`config.mk`:
```
export PLATFORM = ihp-sg13g2
export DESIGN_NAME = inst_aligner
export DESIGN_NICKNAME = d
export VERILOG_FILES = /design/src/rtl/inst_aligner_pkg.sv /design/src/rtl/inst_aligner_skid.sv /design/src/rtl/inst_aligner.sv
export SDC_FILE = /design/constraint.sdc
export NUM_CORES = 1
export LEC_CHECK = 0
export BUFFER_PORTS_ARGS = -buffer_cell sg13g2_buf_4
export CAP_MARGIN = 20
export CORE_AREA = 18 18 188 191
export DETAILED_ROUTE_END_ITERATION = 16
export DIE_AREA = 0 0 206 209
export SYNTH_ARGS = -nofsm -noshare
export SYNTH_HDL_FRONTEND = slang
export SYNTH_SLANG_ARGS = --single-unit
```
`constraint.sdc`:
```
create_clock -name clk -period 1.85 [get_ports clk]
set_input_delay 0.185 -clock clk [delete_from_list [all_inputs] [get_ports clk]]
set_output_delay 0.185 -clock clk [all_outputs]
set_load 0.01 [all_outputs]
```
`src/rtl/inst_aligner_pkg.sv`:
```
// rtl/inst_aligner_pkg.sv - shared types and helpers for the instruction aligner
//
// Contents:
//   align_state_e : aligner leftover-halfword state (EMPTY / HALF / SKIP)
//   fetch_word_t  : one fetch beat (data, word address, bus error)
//   is_rvc()      : true when a halfword starts a 16-bit compressed instruction
package inst_aligner_pkg;

    localparam int ALIGN_XLEN = 32;

    typedef enum logic [1:0] {
        ALIGN_EMPTY = 2'd0,
        ALIGN_HALF  = 2'd1,
        ALIGN_SKIP  = 2'd2
    } align_state_e;

    typedef struct packed {
        logic [31:0]           data;
        logic [ALIGN_XLEN-1:0] pc;
        logic                  err;
    } fetch_word_t;

    function automatic logic is_rvc(input logic [15:0] hw);
        return hw[1:0] != 2'b11;
    endfunction

endpackage

```
`src/rtl/inst_aligner_skid.sv`:
```
// rtl/inst_aligner_skid.sv - generic valid/ready skid buffer for the aligner output
//
// Only compiled when ALIGN_SKID_EN is defined.
// Ports:
//   clk, rst_n            : clock, asynchronous active-low reset
//   clear_i               : drop both entries (redirect)
//   in_valid_i/in_ready_o : upstream handshake; in_ready_o is a pure flop output
//   in_data_i             : upstream payload
//   out_valid_o/out_ready_i/out_data_o : registered downstream handshake
`ifdef ALIGN_SKID_EN
module inst_aligner_skid #(
    parameter int WIDTH = 8
) (
    input  logic             clk,
    input  logic             rst_n,
    input  logic             clear_i,
    input  logic             in_valid_i,
    output logic             in_ready_o,
    input  logic [WIDTH-1:0] in_data_i,
    output logic             out_valid_o,
    input  logic             out_ready_i,
    output logic [WIDTH-1:0] out_data_o
);

    logic             out_valid_q, out_valid_d;
    logic [WIDTH-1:0] out_data_q, out_data_d;
    logic             skid_valid_q, skid_valid_d;
    logic [WIDTH-1:0] skid_data_q, skid_data_d;

    // Ready only looks at the spare slot, so no path from out_ready_i.
    assign in_ready_o  = !skid_valid_q;
    assign out_valid_o = out_valid_q;
    assign out_data_o  = out_valid_q ? out_data_q : '0;

    always_comb begin
        out_valid_d  = out_valid_q;
        out_data_d   = out_data_q;
        skid_valid_d = skid_valid_q;
        skid_data_d  = skid_data_q;
        if (clear_i) begin
            out_valid_d  = 1'b0;
            skid_valid_d = 1'b0;
        end else if (out_ready_i || !out_valid_q) begin
            // Output slot frees up: the spare entry is older, so it goes first.
            if (skid_valid_q) begin
                out_valid_d  = 1'b1;
                out_data_d   = skid_data_q;
                skid_valid_d = 1'b0;
            end else begin
                out_valid_d = in_valid_i;
                if (in_valid_i) begin
                    out_data_d = in_data_i;
                end
            end
        end else if (in_valid_i && !skid_valid_q) begin
            skid_valid_d = 1'b1;
            skid_data_d  = in_data_i;
        end
    end

    always_ff @(posedge clk or negedge rst_n) begin
        if (!rst_n) begin
            out_valid_q  <= 1'b0;
            out_data_q   <= '0;
            skid_valid_q <= 1'b0;
            skid_data_q  <= '0;
        end else begin
            out_valid_q  <= out_valid_d;
            out_data_q   <= out_data_d;
            skid_valid_q <= skid_valid_d;
            skid_data_q  <= skid_data_d;
        end
    end

endmodule
`endif

```
`src/rtl/inst_aligner.sv`:
```
// rtl/inst_aligner.sv - splits 32-bit fetch words into RVC / 32-bit instructions for decode
//
// Optional feature macro: ALIGN_SKID_EN (registered inst_* outputs via inst_aligner_skid).
// Ports:
//   clk, rst_n                 : clock, asynchronous active-low reset
//   flush_i, flush_pc_i        : redirect; bit 1 of the PC selects the starting halfword
//   fetch_valid_i/fetch_ready_o: fetch word handshake
//   fetch_data_i, fetch_pc_i   : fetch word (little-endian halfwords) and its word address
//   fetch_err_i                : bus error on this fetch word
//   inst_valid_o/inst_ready_i  : instruction handshake to decode
//   inst_o, inst_pc_o          : instruction (RVC zero-extended) and its PC
//   inst_is_rvc_o, inst_err_o  : compressed flag, fetch error flag
module inst_aligner
    import inst_aligner_pkg::*;
#(
    parameter int              XLEN     = ALIGN_XLEN,
    parameter logic [XLEN-1:0] RESET_PC = '0
) (
    input  logic            clk,
    input  logic            rst_n,
    input  logic            flush_i,
    input  logic [XLEN-1:0] flush_pc_i,
    input  logic            fetch_valid_i,
    output logic            fetch_ready_o,
    input  logic [31:0]     fetch_data_i,
    input  logic [XLEN-1:0] fetch_pc_i,
    input  logic            fetch_err_i,
    output logic            inst_valid_o,
    input  logic            inst_ready_i,
    output logic [31:0]     inst_o,
    output logic [XLEN-1:0] inst_pc_o,
    output logic            inst_is_rvc_o,
    output logic            inst_err_o
);

    localparam logic [XLEN-1:0] PC_TWO = XLEN'(2);

    align_state_e    state_q, state_d;
    logic [15:0]     hw_q, hw_d;
    logic [XLEN-1:0] hw_pc_q, hw_pc_d;
    logic            hw_err_q, hw_err_d;
    // Set after an errored word was handed to decode; only a flush clears it.
    logic            halt_q, halt_d;

    logic            core_valid;
    logic            core_ready;
    logic [31:0]     core_inst;
    logic [XLEN-1:0] core_pc;
    logic            core_err;

    fetch_word_t     fw;
    logic [15:0]     lo_hw;
    logic [15:0]     hi_hw;
    logic [XLEN-1:0] pc_plus2;
    logic            unused_flush_lsb;

    assign fw               = '{data: fetch_data_i, pc: fetch_pc_i, err: fetch_err_i};
    assign lo_hw            = fw.data[15:0];
    assign hi_hw            = fw.data[31:16];
    assign pc_plus2         = fw.pc + PC_TWO;
    assign unused_flush_lsb = flush_pc_i[0];

    always_comb begin
        state_d       = state_q;
        hw_d          = hw_q;
        hw_pc_d       = hw_pc_q;
        hw_err_d      = hw_err_q;
        halt_d        = halt_q;
        core_valid    = 1'b0;
        core_inst     = '0;
        core_pc       = '0;
        core_err      = 1'b0;
        fetch_ready_o = 1'b0;

        if (flush_i) begin
            state_d  = flush_pc_i[1] ? ALIGN_SKIP : ALIGN_EMPTY;
            hw_d     = '0;
            hw_err_d = 1'b0;
            hw_pc_d  = {flush_pc_i[XLEN-1:1], 1'b0};
            halt_d   = 1'b0;
        end else if (!halt_q) begin
            unique case (state_q)
                ALIGN_EMPTY: begin
                    fetch_ready_o = !fetch_valid_i || core_ready;
                    if (fetch_valid_i) begin
                        core_valid = 1'b1;
                        core_pc    = fw.pc;
                        if (fw.err) begin
                            core_inst = fw.data;
                            core_err  = 1'b1;
                            if (core_ready) begin
                                halt_d = 1'b1;
                            end
                        end else if (is_rvc(lo_hw)) begin
                            core_inst = {16'h0000, lo_hw};
                            if (core_ready) begin
                                state_d  = ALIGN_HALF;
                                hw_d     = hi_hw;
                                hw_pc_d  = pc_plus2;
                                hw_err_d = 1'b0;
                            end
                        end else begin
                            core_inst = fw.data;
                        end
                    end
                end

                ALIGN_HALF: begin
                    if (is_rvc(hw_q)) begin
                        // Held RVC goes out alone; the fetch port stays closed.
                        core_valid = 1'b1;
                        core_inst  = {16'h0000, hw_q};
                        core_pc    = hw_pc_q;
                        core_err   = hw_err_q;
                        if (core_ready) begin
                            state_d = ALIGN_EMPTY;
                        end
                    end else begin
                        fetch_ready_o = !fetch_valid_i || core_ready;
                        if (fetch_valid_i) begin
                            core_valid = 1'b1;
                            core_pc    = hw_pc_q;
                            if (fw.err) begin
                                core_inst = fw.data;
                                core_err  = 1'b1;
                                if (core_ready) begin
                                    state_d = ALIGN_EMPTY;
                                    halt_d  = 1'b1;
                                end
                            end else begin
                                core_inst = {lo_hw, hw_q};
                                core_err  = hw_err_q;
                                if (core_ready) begin
                                    hw_d     = hi_hw;
                                    hw_pc_d  = pc_plus2;
                                    hw_err_d = 1'b0;
                                end
                            end
                        end
                    end
                end

                ALIGN_SKIP: begin
                    // A non-RVC upper half is parked without any emission,
                    // so that case does not wait on decode.
                    fetch_ready_o = !fetch_valid_i || core_ready ||
                                    (!fw.err && !is_rvc(hi_hw));
                    if (fetch_valid_i) begin
                        if (fw.err) begin
                            core_valid = 1'b1;
                            core_inst  = fw.data;
                            core_pc    = pc_plus2;
                            core_err   = 1'b1;
                            if (core_ready) begin
                                state_d = ALIGN_EMPTY;
                                halt_d  = 1'b1;
                            end
                        end else if (is_rvc(hi_hw)) begin
                            core_valid = 1'b1;
                            core_inst  = {16'h0000, hi_hw};
                            core_pc    = pc_plus2;
                            if (core_ready) begin
                                state_d = ALIGN_EMPTY;
                            end
                        end else begin
                            state_d  = ALIGN_HALF;
                            hw_d     = hi_hw;
                            hw_pc_d  = pc_plus2;
                            hw_err_d = 1'b0;
                        end
                    end
                end

                default: begin
                    state_d = ALIGN_EMPTY;
                end
            endcase
        end
    end

    always_ff @(posedge clk or negedge rst_n) begin
        if (!rst_n) begin
            state_q  <= ALIGN_EMPTY;
            hw_q     <= '0;
            hw_pc_q  <= RESET_PC;
            hw_err_q <= 1'b0;
            halt_q   <= 1'b0;
        end else begin
            state_q  <= state_d;
            hw_q     <= hw_d;
            hw_pc_q  <= hw_pc_d;
            hw_err_q <= hw_err_d;
            halt_q   <= halt_d;
        end
    end

`ifdef ALIGN_SKID_EN
    localparam int PAY_W = 32 + XLEN + 1;

    logic [PAY_W-1:0] skid_data;

    inst_aligner_skid #(
        .WIDTH(PAY_W)
    ) u_skid (
        .clk        (clk),
        .rst_n      (rst_n),
        .clear_i    (flush_i),
        .in_valid_i (core_valid),
        .in_ready_o (core_ready),
        .in_data_i  ({core_inst, core_pc, core_err}),
        .out_valid_o(inst_valid_o),
        .out_ready_i(inst_ready_i),
        .out_data_o (skid_data)
    );

    assign {inst_o, inst_pc_o, inst_err_o} = skid_data;
`else
    assign core_ready   = inst_ready_i;
    assign inst_valid_o = core_valid;
    assign inst_o       = core_inst;
    assign inst_pc_o    = core_pc;
    assign inst_err_o   = core_err;
`endif

    assign inst_is_rvc_o = inst_valid_o && (inst_o[1:0] != 2'b11);

endmodule
```
## Word level (Yosys, flattened, before mapping)

Cells that the tools add are included.

| operators by class | value |
|---|---|
| equality and inequality tests | 19 |
| multiplexer cells | 102 |
| reductions and logical operators | 12 |
| add/subtract/negate cells | 1 |

Operators by type and width:

| kind | number |
|---|---|
| $mux 32 | 30 |
| $pmux 32 s3 | 3 |
| $mux 16 | 13 |
| $pmux 16 s3 | 1 |
| $mux 1 | 35 |
| $add 32x2->32 const B | 1 |
| $ne 3x3->1 const B | 10 |
| $mux 2 | 14 |
| $reduce_and 11->1 | 1 |
| $ne 2x2->1 const B | 5 |
| $pmux 1 s3 | 3 |
| $ne 4x4->1 const B | 2 |
| $reduce_and 8->1 | 1 |
| $pmux 2 s3 | 1 |
| $pmux 1 s2 | 2 |
| $reduce_bool 4->1 | 1 |
| $logic_not 1->1 | 3 |
| $eq 2x1->1 const B | 1 |
| $eq 2x2->1 const B | 1 |
| $logic_and 1x1->1 | 2 |
| $logic_not 2->1 | 1 |
| $logic_or 1x1->1 | 2 |
| $reduce_or 2->1 | 1 |

| word-level totals | value |
|---|---|
| output and inout port bits | 68 |
| logic and storage cells | 139 |
| bits of input ports | 102 |
| register bits | 52 |

## Logic depth before layout (Yosys ltp)

Gate-level depths: netlist of the first run.

| depth | value |
|---|---|
| depth in word-level cells | 9 |
| depth in mapped cells | 10 |
| gate-level depth less buffers | 5 |

## Worst setup path before layout of the first run

OpenSTA, ideal clock, no wires.

| path | value |
|---|---|
| path type | input to output |
| start point | input port fetch_pc_i[3] |
| end point | output port inst_pc_o[17] |
| path buffers | 1 |
| stages | 6 |
| data arrival time | 1.215 ns |
| required time | 1.665 ns |
| setup slack | 0.450 ns |
| path through | buf_8 -> nand4_1 -> nor4_2 -> and4_1 -> nor4_1 -> nor3_1 |

| between the ends | value |
|---|---|
| cells in the longest elaborated chain, start to end | 7 |

RTL lines:

| item | line | source |
|---|---|---|
| start, declared | inst_aligner.sv:26 | `input logic [XLEN-1:0] fetch_pc_i,` |
| $add 32x2->32 (*) | inst_aligner.sv:60 | `assign pc_plus2 = fw.pc + PC_TWO;` |
| $mux 32 | inst_aligner.sv:158 | `end else if (is_rvc(hi_hw)) begin` |
| $mux 32 (*) | inst_aligner.sv:149 | `if (fw.err) begin` |
| $mux 32 (*) | inst_aligner.sv:148 | `if (fetch_valid_i) begin` |
| $pmux 32 s3 (*) | inst_aligner.sv:82 | `unique case (state_q)` |
| $mux 32 (*) | inst_aligner.sv:81 | `end else if (!halt_q) begin` |
| $mux 32 (*) | inst_aligner.sv:75 | `if (flush_i) begin` |
| end, declared | inst_aligner.sv:31 | `output logic [XLEN-1:0] inst_pc_o,` |

Mark *: on every way between the ends. The rest lies on a longest branch, timed or not.

## Final worst setup path of the first run

| path | value |
|---|---|
| start point | register state_q[1] |
| end point | output port inst_pc_o[16] |

| between the ends | value |
|---|---|
| cells in the longest elaborated chain, start to end | 4 |
| elaborated cells between the ends (all ways) | 6 |
| those cells by class | eq/ne: 2; mux: 3; reduce/logical: 1 |

RTL lines:

| item | line | source |
|---|---|---|
| start, declared | inst_aligner.sv:38 | `align_state_e state_q, state_d;` |
| start signal, assigned | inst_aligner.sv:189 | `state_q <= state_d;` |
| $eq 2x2->1 (tied with other cells) | inst_aligner.sv:82 |  |
| $pmux 32 s3 (*) | inst_aligner.sv:82 |  |
| $mux 32 (*) | inst_aligner.sv:81 |  |
| $mux 32 (*) | inst_aligner.sv:75 |  |

Marks and branches as above.

==> impl_metrics.json, run 1 <==
{
  "status": "complete, no violations",
  "die_x_um": 206,
  "postRouteWirelength_um": 26400,
  "muxShareOfSynthArea_pct": 3.61,
  "worstPathBufferInverterCount": 4,
  "pin_count": 170,
  "ys.flop_type": "dfrbpq_1",
  "dp_hpwl_um": 21800,
  "power_density_nw_per_um2": 281,
  "hold_viol_final": 0,
  "critPathMaxFanout": 7,
  "syn_nets": 773,
  "netlist.area_leader.share_pct": 29.2,
  "fin_ws_ns": 0.119,
  "fp-row-count": 45,
  "place_ws_ns": 0.170,
  "synth_largest_area_cell": "dfrbpq_1",
  "vias": 5594,
  "synth_area_leaders": "dfrbpq_1 29%, a22oi_1 7.7%, a21oi_1 7.5%",
  "cts_buffers": 9,
  "cp.arrival_ns": 1.55,
  "drcViolationCount": 0,
  "placed_area_um2": 11100,
  "nets": 976,
  "dieHeight_um": 209,
  "grtUsageTotal_pct": 8.02,
  "grt_pass1_vias": 5810,
  "leakage_uw": 1.15,
  "crit_type": "register to output port",
  "syn_area_per_cell_um2": 12.7,
  "ant_nets": 0,
  "antenna_found_initial": 0,
  "synth_area_um2": 8550,
  "cts_root_buf": "buf_8",
  "max-slew-margin-rel_pct": 84.9,
  "cpMostUsedCell": "buf_1",
  "synth_most_common_cell": "nand2_1",
  "synth_compound_area_share_pct": 25.0,
  "synth_commonest_cells": "78 x nand2_1, 71 x a21oi_1, 61 x a22oi_1",
  "syn_to_final_growth_pct": 32.8,
  "portBuffers": 168,
  "setup_viol": 0,
  "crit_path_max_incr_delay_ns": 0.20,
  "antenna_cells": 0,
  "drv_fanout": 0,
  "drv_slew": 0,
  "fill_cells": 1893,
  "routedWlPerCell_um": 30.1,
  "die-area_um2": 43100,
  "ys_ff_latch": 51,
  "worstMarginPinSlew_ns": 0.378,
  "hold_buffers": 0,
  "drt_iter0_markers": 272,
  "clk-insertion-delay-late_ns": 0.18,
  "synth_comb_area_leader": "simple AND/OR/NAND/NOR gates",
  "drive_gt1_share_pct": 22.9,
  "synthSimpleGateAreaFrac_pct": 28.6,
  "grt_overflow": 0,
  "max_freq_mhz": 578,
  "setup_tns_ns": 0,
  "htreeDepth": 3,
  "seq_area_frac_synth_pct": 29.2,
  "crit_required_ns": 1.66,
  "viasPerCell": 6.38,
  "startpoint_type": "register",
  "whs_ns": 0.169,
  "path_clk_slew_ns": 0.03,
  "synth_cell_types": 32,
  "cts_sinks": 51,
  "ys_warn_count": 1,
  "cap_viol_max_count": 0,
  "taps": 0,
  "finalCriticalPeriod_ns": 1.73,
  "period_share_pct": 93.6,
  "crit_path_end_kind": "output port",
  "fin_area_um2": 11400,
  "cts_tree": "done",
  "synthCells": 671,
  "hold_class": "input pin to register",
  "grt_max_degree": 9,
  "peakVddDrop_uv": 4720,
  "core_area_um2": 28800,
  "skew_ns": 0.00504,
  "dr.pass1.iters": 4,
  "place_congestion": 0.538,
  "ctsLongestPathBuffers": 2,
  "yosys.area_share.xor_xnor_pct": 4.24,
  "start_util_pct": 29.7,
  "critPathSlowestCell": "dfrbpq_1",
  "grt_pass1_wl_um": 40200,
  "critical_path.top_delay_family": "buffers and inverters",
  "cp_cell_sequence": "buf_1, nand2b_2, a21oi_2, buf_2, buf_1, a22oi_1, nand2b_1, o21ai_1, buf_4",
  "power.total_uw": 3190
}
-- worst register-to-register path, stage by stage (launching register included) --
cell	delay (ns)
dfrbpq_1	0.21
buf_1	0.16
inv_1	0.12
a221oi_1	0.23
nand3_1	0.16
buf_1	0.22
buf_1	0.20
a22oi_1	0.13
o21ai_1	0.06
-- layout make-up --
class	count	area [um2]	share of cell area [%]
multi-input cells	523	5280	46.5
repair buffers	269	3230	28.5
flip-flops and latches	51	2500	22.0
clock buffers	9	212	1.87
inverters	20	109	0.958
clock inverters	5	27.2	0.240
-- logic make-up after synthesis --
family,Yosys count
xor gates and xnor gates,25
AOI/OAI and AO/OA,210
and+or+nand+nor,271
buffers and inverters,97
DFF,51
muxes,17
-- sequential cells by signal (all words and copies together) (netlist names) --
register / count
hw_pc_q: 32
hw_q: 16
state_q: 2
halt_q: 1
-- where the power goes --
group	switching, uW	total, uW	internal (uW)
Clock	311	680	367
Sequential	43.2	1660	1620
Combinational	435	843	408
-- repair_timing --
| action | 4_1_cts | 5_1_grt |
|---|---|---|
| hold endpoints to repair | 0 | 0 |
| gates resized for setup | 0 | 6 |
| setup buffers | 2 | 2 |
| endpoints found under the setup margin | 3 | 41 |
| pin swaps | 1 | 1 |
-- layer usage --
| layer | GRT usage (%) | up-vias | routed length, um |
|---|---|---|---|
| Metal1 | - | 2865 | - |
| Metal2 | 19.2 | 2612 | 13200 |
| Metal3 | 13.4 | 113 | 12600 |
| Metal4 | 0 | 4 | 609 |
| Metal5 | 0 | - | 9 |
-- layout by cell type, fill, tap and decap left out, drive strengths merged --
master and n:
a21o 7, a21oi 71, a221oi 19, a22oi 61, and2 15, and3 12, and4 7, buf 278
dfrbpq 51, inv 25, mux2 17, nand2 79, nand2b 12, nand3 39, nand3b 3, nand4 15
nor2 36, nor2b 20, nor3 18, nor4 9, o21ai 52, or2 1, or3 4, or4 1
xnor2 11, xor2 14
-- worst paths after layout --
| kind | from | endpoint | depth (start not counted) | slack [ns] |
|---|---|---|---|---|
| worst max-delay path | state_q[1] | inst_pc_o[16] | 9 | 0.12 |
| worst min-delay path | flush_pc_i[18] | hw_pc_q[18] | 3 | 0.17 |
| worst max register to register | state_q[1] | hw_pc_q[28] | 8 | 0.25 |
| worst min register to register | hw_q[3] | hw_q[3] | 2 | 0.30 |
| max in group asynchronous | rst_n | hw_q[11] | 3 | 1.08 |
| min in group asynchronous | rst_n | hw_pc_q[17] | 1 | 0.22 |
-- stage by stage --
stage,std cells,util [%]
after floorplan,671,-
after global placement,859,38.4
after detailed placement,859,38.4
after CTS,875,39.3
after global routing,877,39.4
final,877,39.4
Note: power is estimated with default switching activity, not from simulation.
==> run 2, diff against run 1 <==
--- a/config.mk
+++ b/config.mk
@@ -7,9 +7,9 @@
 export LEC_CHECK = 0
 export BUFFER_PORTS_ARGS = -buffer_cell sg13g2_buf_4
 export CAP_MARGIN = 20
-export CORE_AREA = 18 18 188 191
+export CORE_AREA = 18 18 197 183
 export DETAILED_ROUTE_END_ITERATION = 16
-export DIE_AREA = 0 0 206 209
+export DIE_AREA = 0 0 215 201
 export SYNTH_ARGS = -nofsm -noshare
 export SYNTH_HDL_FRONTEND = slang
 export SYNTH_SLANG_ARGS = --single-unit
==> run 2 against run 1 <==
Combinational power is 2.4% higher. Die area is 0.37% higher. Via count is 0.13% higher.
==> impl_metrics.json, run 2 (synthesized netlist as in run 1, its figures left out) <==
{
  "start_util_pct": 29.5,
  "mostFrequentLayoutCells": "173 x buf_4, 85 x buf_1, 78 x nand2_1, 71 x a21oi_1, 61 x a22oi_1",
  "postRouteWirelength_um": 27100,
  "rrSetupSlack_ns": 0.38,
  "power_density_nw_per_um2": 281,
  "grtUsageTotal_pct": 8.21,
  "layout_commonest_cell": "buf_4",
  "status": "complete, no violations",
  "max-slew-margin-rel_pct": 86.5,
  "nets": 980,
  "grt_pass1_wl_um": 40700,
  "crit_path_max_incr_delay_ns": 0.24,
  "dr.pass1.iters": 4,
  "worstMarginPinSlew_ns": 0.337,
  "place_congestion": 0.558,
  "cts_sinks": 51,
  "place_ws_ns": 0.182,
  "critPathSlowestCell": "dfrbpq_1",
  "setup_viol": 0,
  "startpoint_type": "register",
  "leakage_uw": 1.15,
  "hold_buffers": 0,
  "ant_nets": 0,
  "drv_fanout": 0,
  "hold_viol_final": 0,
  "vias": 5601,
  "antenna_cells": 0,
  "fin_ws_ns": 0.157,
  "worstPathBufferInverterCount": 3,
  "skew_ns": 0.00600,
  "htreeDepth": 3,
  "dp_hpwl_um": 22600,
  "setup_tns_ns": 0,
  "drt_iter0_markers": 273,
  "cp.arrival_ns": 1.51,
  "peakVddDrop_uv": 4490,
  "fill_cells": 1942,
  "critPathMaxFanout": 8,
  "antenna_found_initial": 0,
  "taps": 0,
  "die_x_um": 215,
  "rsz0062_at_grt": "false",
  "top_register": "hw_pc_q",
  "portBuffers": 168,
  "core_area_um2": 29000,
  "cts_root_buf": "buf_8",
  "grt_max_degree": 9,
  "crit_required_ns": 1.66,
  "path_clk_slew_ns": 0.03,
  "pin_count": 170,
  "die-area_um2": 43200,
  "grt_overflow": 0,
  "syn_to_final_growth_pct": 34.0,
  "reg_top3": "hw_pc_q (32), hw_q (16), state_q (2)",
  "period_share_pct": 91.5,
  "cts_buffers": 9,
  "finalCriticalPeriod_ns": 1.69,
  "drive_gt1_share_pct": 23.6,
  "largest_register_ffs": 32,
  "cts_tree": "done",
  "max_freq_mhz": 591,
  "hold_class": "input pin to register",
  "crit_path_end_kind": "output port",
  "drv_slew": 0,
  "crit_type": "register to output port",
  "routedWlPerCell_um": 30.7,
  "grt_pass1_vias": 5714,
  "drcViolationCount": 0,
  "cap_viol_max_count": 0,
  "critical_path.top_delay_family": "simple AND/OR/NAND/NOR gates",
  "viasPerCell": 6.36,
  "ctsLongestPathBuffers": 2,
  "fp-row-count": 43,
  "clk-insertion-delay-late_ns": 0.18,
  "dieHeight_um": 201,
  "cp_cell_sequence": "nor2b_2, and3_2, buf_8, buf_1, and3_1, a221oi_1, a21oi_1, buf_4"
}
==> run 2: repair_timing <==
action	CTS	global route
gates cloned	0	0
pin swaps	1	3
setup buffers	0	7
setup endpoints to repair	8	39
resized for setup	1	5
==> run 2: per-stage QoR <==
step | power (uW) | instance area, um2 | utilization (%) | instances | hold WS (ns)
after floorplan | 2110 | 8550 | - | 671 | 0.278
after global placement | 2520 | 11100 | 38.4 | 860 | 0.285
after detailed placement | 2530 | 11100 | 38.4 | 860 | 0.294
after CTS | 3210 | 11400 | 39.2 | 874 | 0.170
after global routing | 3360 | 11500 | 39.5 | 881 | 0.164
final | 3220 | 11500 | 39.5 | 881 | 0.183
==> run 2: worst paths after layout <==
check	start	endpoint	cells after the start
min	fetch_pc_i[0]	hw_pc_q[0]	3
max in group asynchronous	rst_n	hw_pc_q[3]	3
max reg2reg	state_q[1]	hw_q[10]	7
max	state_q[1]	inst_pc_o[31]	8
min reg2reg	hw_q[9]	hw_q[9]	2
min in group asynchronous	rst_n	hw_pc_q[13]	2
==> run 2: layer usage <==
layer,GRT usage (%),vias to the layer above,wire [um]
Metal5,0,-,0
Metal1,-,2869,-
Metal4,0.0825,0,502
Metal2,19.9,2621,14200
Metal3,13.6,111,12300
==> run 2: worst register-to-register path, delay by kind of cell (launching register included) <==
kind | cells | stage delay (ns)
buffers and inverters | 3 | 0.45
flip-flops | 1 | 0.24
AO/OA/AOI/OAI | 2 | 0.26
AND/OR/NAND/NOR | 2 | 0.39
==> run 2: area by class of cell <==
class | instances | area [um2] | area share [%]
clock buffer | 9 | 212 | 1.85
timing repair buffer | 273 | 3340 | 29.1
inverter | 20 | 109 | 0.950
sequential | 51 | 2500 | 21.8
clock inverter | 5 | 27.2 | 0.237
multi-input combinational | 523 | 5280 | 46.0
==> run 2: where the power goes <==
part	switching, uW	total (uW)	internal (uW)
Sequential	44.4	1670	1620
Combinational	440	863	423
Clock	319	688	367
Total	803	3220	2410
==> run 3, diff against run 2 <==
--- a/config.mk
+++ b/config.mk
@@ -10,6 +10,7 @@
 export CORE_AREA = 18 18 197 183
 export DETAILED_ROUTE_END_ITERATION = 16
 export DIE_AREA = 0 0 215 201
+export RECOVER_POWER = 100
 export SYNTH_ARGS = -nofsm -noshare
 export SYNTH_HDL_FRONTEND = slang
 export SYNTH_SLANG_ARGS = --single-unit
==> run 3 against run 2 <==
Sequential power is essentially flat. Highest routed layer unchanged. Fmax up 0.11%. Critical path depth rose by 1. Non-clock buffer count did not move. First-iteration DRC count shrank 2.6%.
==> impl_metrics.json, run 3 (synthesized netlist as in run 1, its figures left out) <==
{
  "cpMostUsedCell": "buf_1",
  "critPathSlowestCell": "dlygate4sd1_1",
  "antenna_found_initial": 0,
  "finalCriticalPeriod_ns": 1.69,
  "drv_slew": 0,
  "setup_tns_ns": 0,
  "critPathMaxFanout": 7,
  "worstMarginPinSlew_ns": 0.343,
  "path_clk_slew_ns": 0.03,
  "max-slew-margin-rel_pct": 86.3,
  "clkPwrFrac_pct": 21.5,
  "grt_overflow": 0,
  "crit_type": "input pin to output port",
  "routedWlPerCell_um": 30.8,
  "die-area_um2": 43200,
  "leakage_uw": 1.15,
  "largest_register_ffs": 32,
  "grtUsageTotal_pct": 8.21,
  "ant_nets": 0,
  "grt_pass1_wl_um": 40700,
  "fp-row-count": 43,
  "place_congestion": 0.558,
  "rsz0062_at_grt": "false",
  "fin_area_um2": 11400,
  "cap_viol_max_count": 0,
  "dr.pass1.iters": 4,
  "reg_top3": "hw_pc_q (32), hw_q (16), state_q (2)",
  "htreeDepth": 3,
  "period_share_pct": 91.4,
  "reg2reg_depth": 7,
  "hold_class": "input pin to register",
  "grt_pass1_vias": 5714,
  "placed_area_um2": 11100,
  "syn_to_final_growth_pct": 33.0,
  "cts_root_buf": "buf_8",
  "crit_path_end_kind": "output port",
  "fill_cells": 1952,
  "layout_commonest_cell": "buf_4",
  "power.total_uw": 3190,
  "portBuffers": 168,
  "top_register": "hw_pc_q",
  "postRouteWirelength_um": 27100,
  "placed_cells": 860,
  "p_sw_uw": 797,
  "clk-insertion-delay-late_ns": 0.18,
  "top_layer": "Metal4",
  "start_util_pct": 29.5,
  "drt_iter0_markers": 266,
  "nets": 980,
  "ff_latch_area_um2": 2500,
  "power.share.switching_pct": 25.0,
  "peakVddDrop_uv": 4490,
  "drv_fanout": 0,
  "cts_tree": "done",
  "dieHeight_um": 201,
  "cts_buffers": 9,
  "power_density_nw_per_um2": 280,
  "setup_viol": 0,
  "grt_max_degree": 9,
  "ctsLongestPathBuffers": 2,
  "core_area_um2": 29000,
  "die_x_um": 215,
  "startpoint_type": "input pin",
  "crit_required_ns": 1.66,
  "skew_ns": 0.00615,
  "cp.arrival_ns": 1.51,
  "crit_path_max_incr_delay_ns": 0.19,
  "cts_sinks": 51,
  "drive_gt1_share_pct": 18.7,
  "taps": 0,
  "pwr-share-comb_pct": 26.3,
  "p_seq_share_pct": 52.2,
  "pin_count": 170,
  "internal_power_uw": 2390,
  "wl_metal2_um": 13900,
  "vias": 5640,
  "holdPathStages": 3,
  "status": "complete, no violations",
  "mostFrequentLayoutCells": "136 x buf_4, 99 x buf_1, 79 x nand2_1, 71 x a21oi_1, 61 x a22oi_1",
  "stdcell_count": 881,
  "cp_cell_sequence": "buf_1, nand4_1, buf_1, nor4_2, buf_1, nand3_1, xor2_1, o21ai_1, dlygate4sd1_1",
  "multi_input_area_um2": 5270,
  "drcViolationCount": 0,
  "metal3WireLength_um": 12400,
  "viasPerCell": 6.40,
  "dp_hpwl_um": 22600,
  "wl_metal4_um": 881,
  "max_freq_mhz": 591,
  "hold_viol_final": 0,
  "antenna_cells": 0,
  "whs_ns": 0.182
}
-- run 3: repair_timing --
item	in CTS	in global routing
pin swaps	1	3
hold buffers	0	0
gates resized for setup	1	5
setup endpoints to repair	8	39
setup buffers	0	7
-- run 3: through the flow --
stage / utilization, % / setup slack [ns]
final: 39.2 / 0.159
after detailed placement: 38.4 / 0.182
after global routing: 39.2 / 0.00643
after floorplan: - / 0.450
after CTS: 39.2 / 0.00134
after global placement: 38.4 / 0.196
-- run 3: cell type report --
| class | count | area share [%] |
|---|---|---|
| inverter | 20 | 0.957 |
| timing repair buffer | 273 | 28.6 |
| clock buffer | 9 | 1.87 |
| multi-input combinational | 523 | 46.3 |
| sequential | 51 | 22.0 |
| clock inverter | 5 | 0.239 |
-- run 3: path summary, 6_finish.rpt --
| kind | to | startpoint | slack (ns) |
|---|---|---|---|
| worst max-delay path | inst_pc_o[22] | fetch_pc_i[3] | 0.16 |
| worst min-delay path | hw_pc_q[0] | fetch_pc_i[0] | 0.18 |
| worst max register to register | hw_q[10] | state_q[1] | 0.29 |
| worst min register to register | hw_q[9] | hw_q[9] | 0.30 |
| max in group asynchronous | hw_pc_q[3] | rst_n | 0.96 |
| min in group asynchronous | hw_pc_q[13] | rst_n | 0.57 |
-- run 3: critical path: cells and delay by family --
family,cells,cell delay [ns]
compound gates,1,0.12
xor+xnor,1,0.14
buf+inv,4,0.64
simple gates,3,0.43
-- run 3: layer usage --
metal / vias to the layer above / global-route usage, %
Metal1: 2871 / -
Metal2: 2624 / 19.9
Metal3: 145 / 13.6
Metal4: 0 / 0.0825
Metal5: - / 0
-- run 3: power by group through the flow --
stage | logic, uW | clock network, uW | registers (uW)
2_1_floorplan | 451 | 0 | 1660
3_3_place_gp | 845 | 0 | 1680
3_5_place_dp | 851 | 0 | 1680
4_1_cts | 855 | 692 | 1660
5_1_grt | 923 | 738 | 1670
6_report | 838 | 687 | 1670
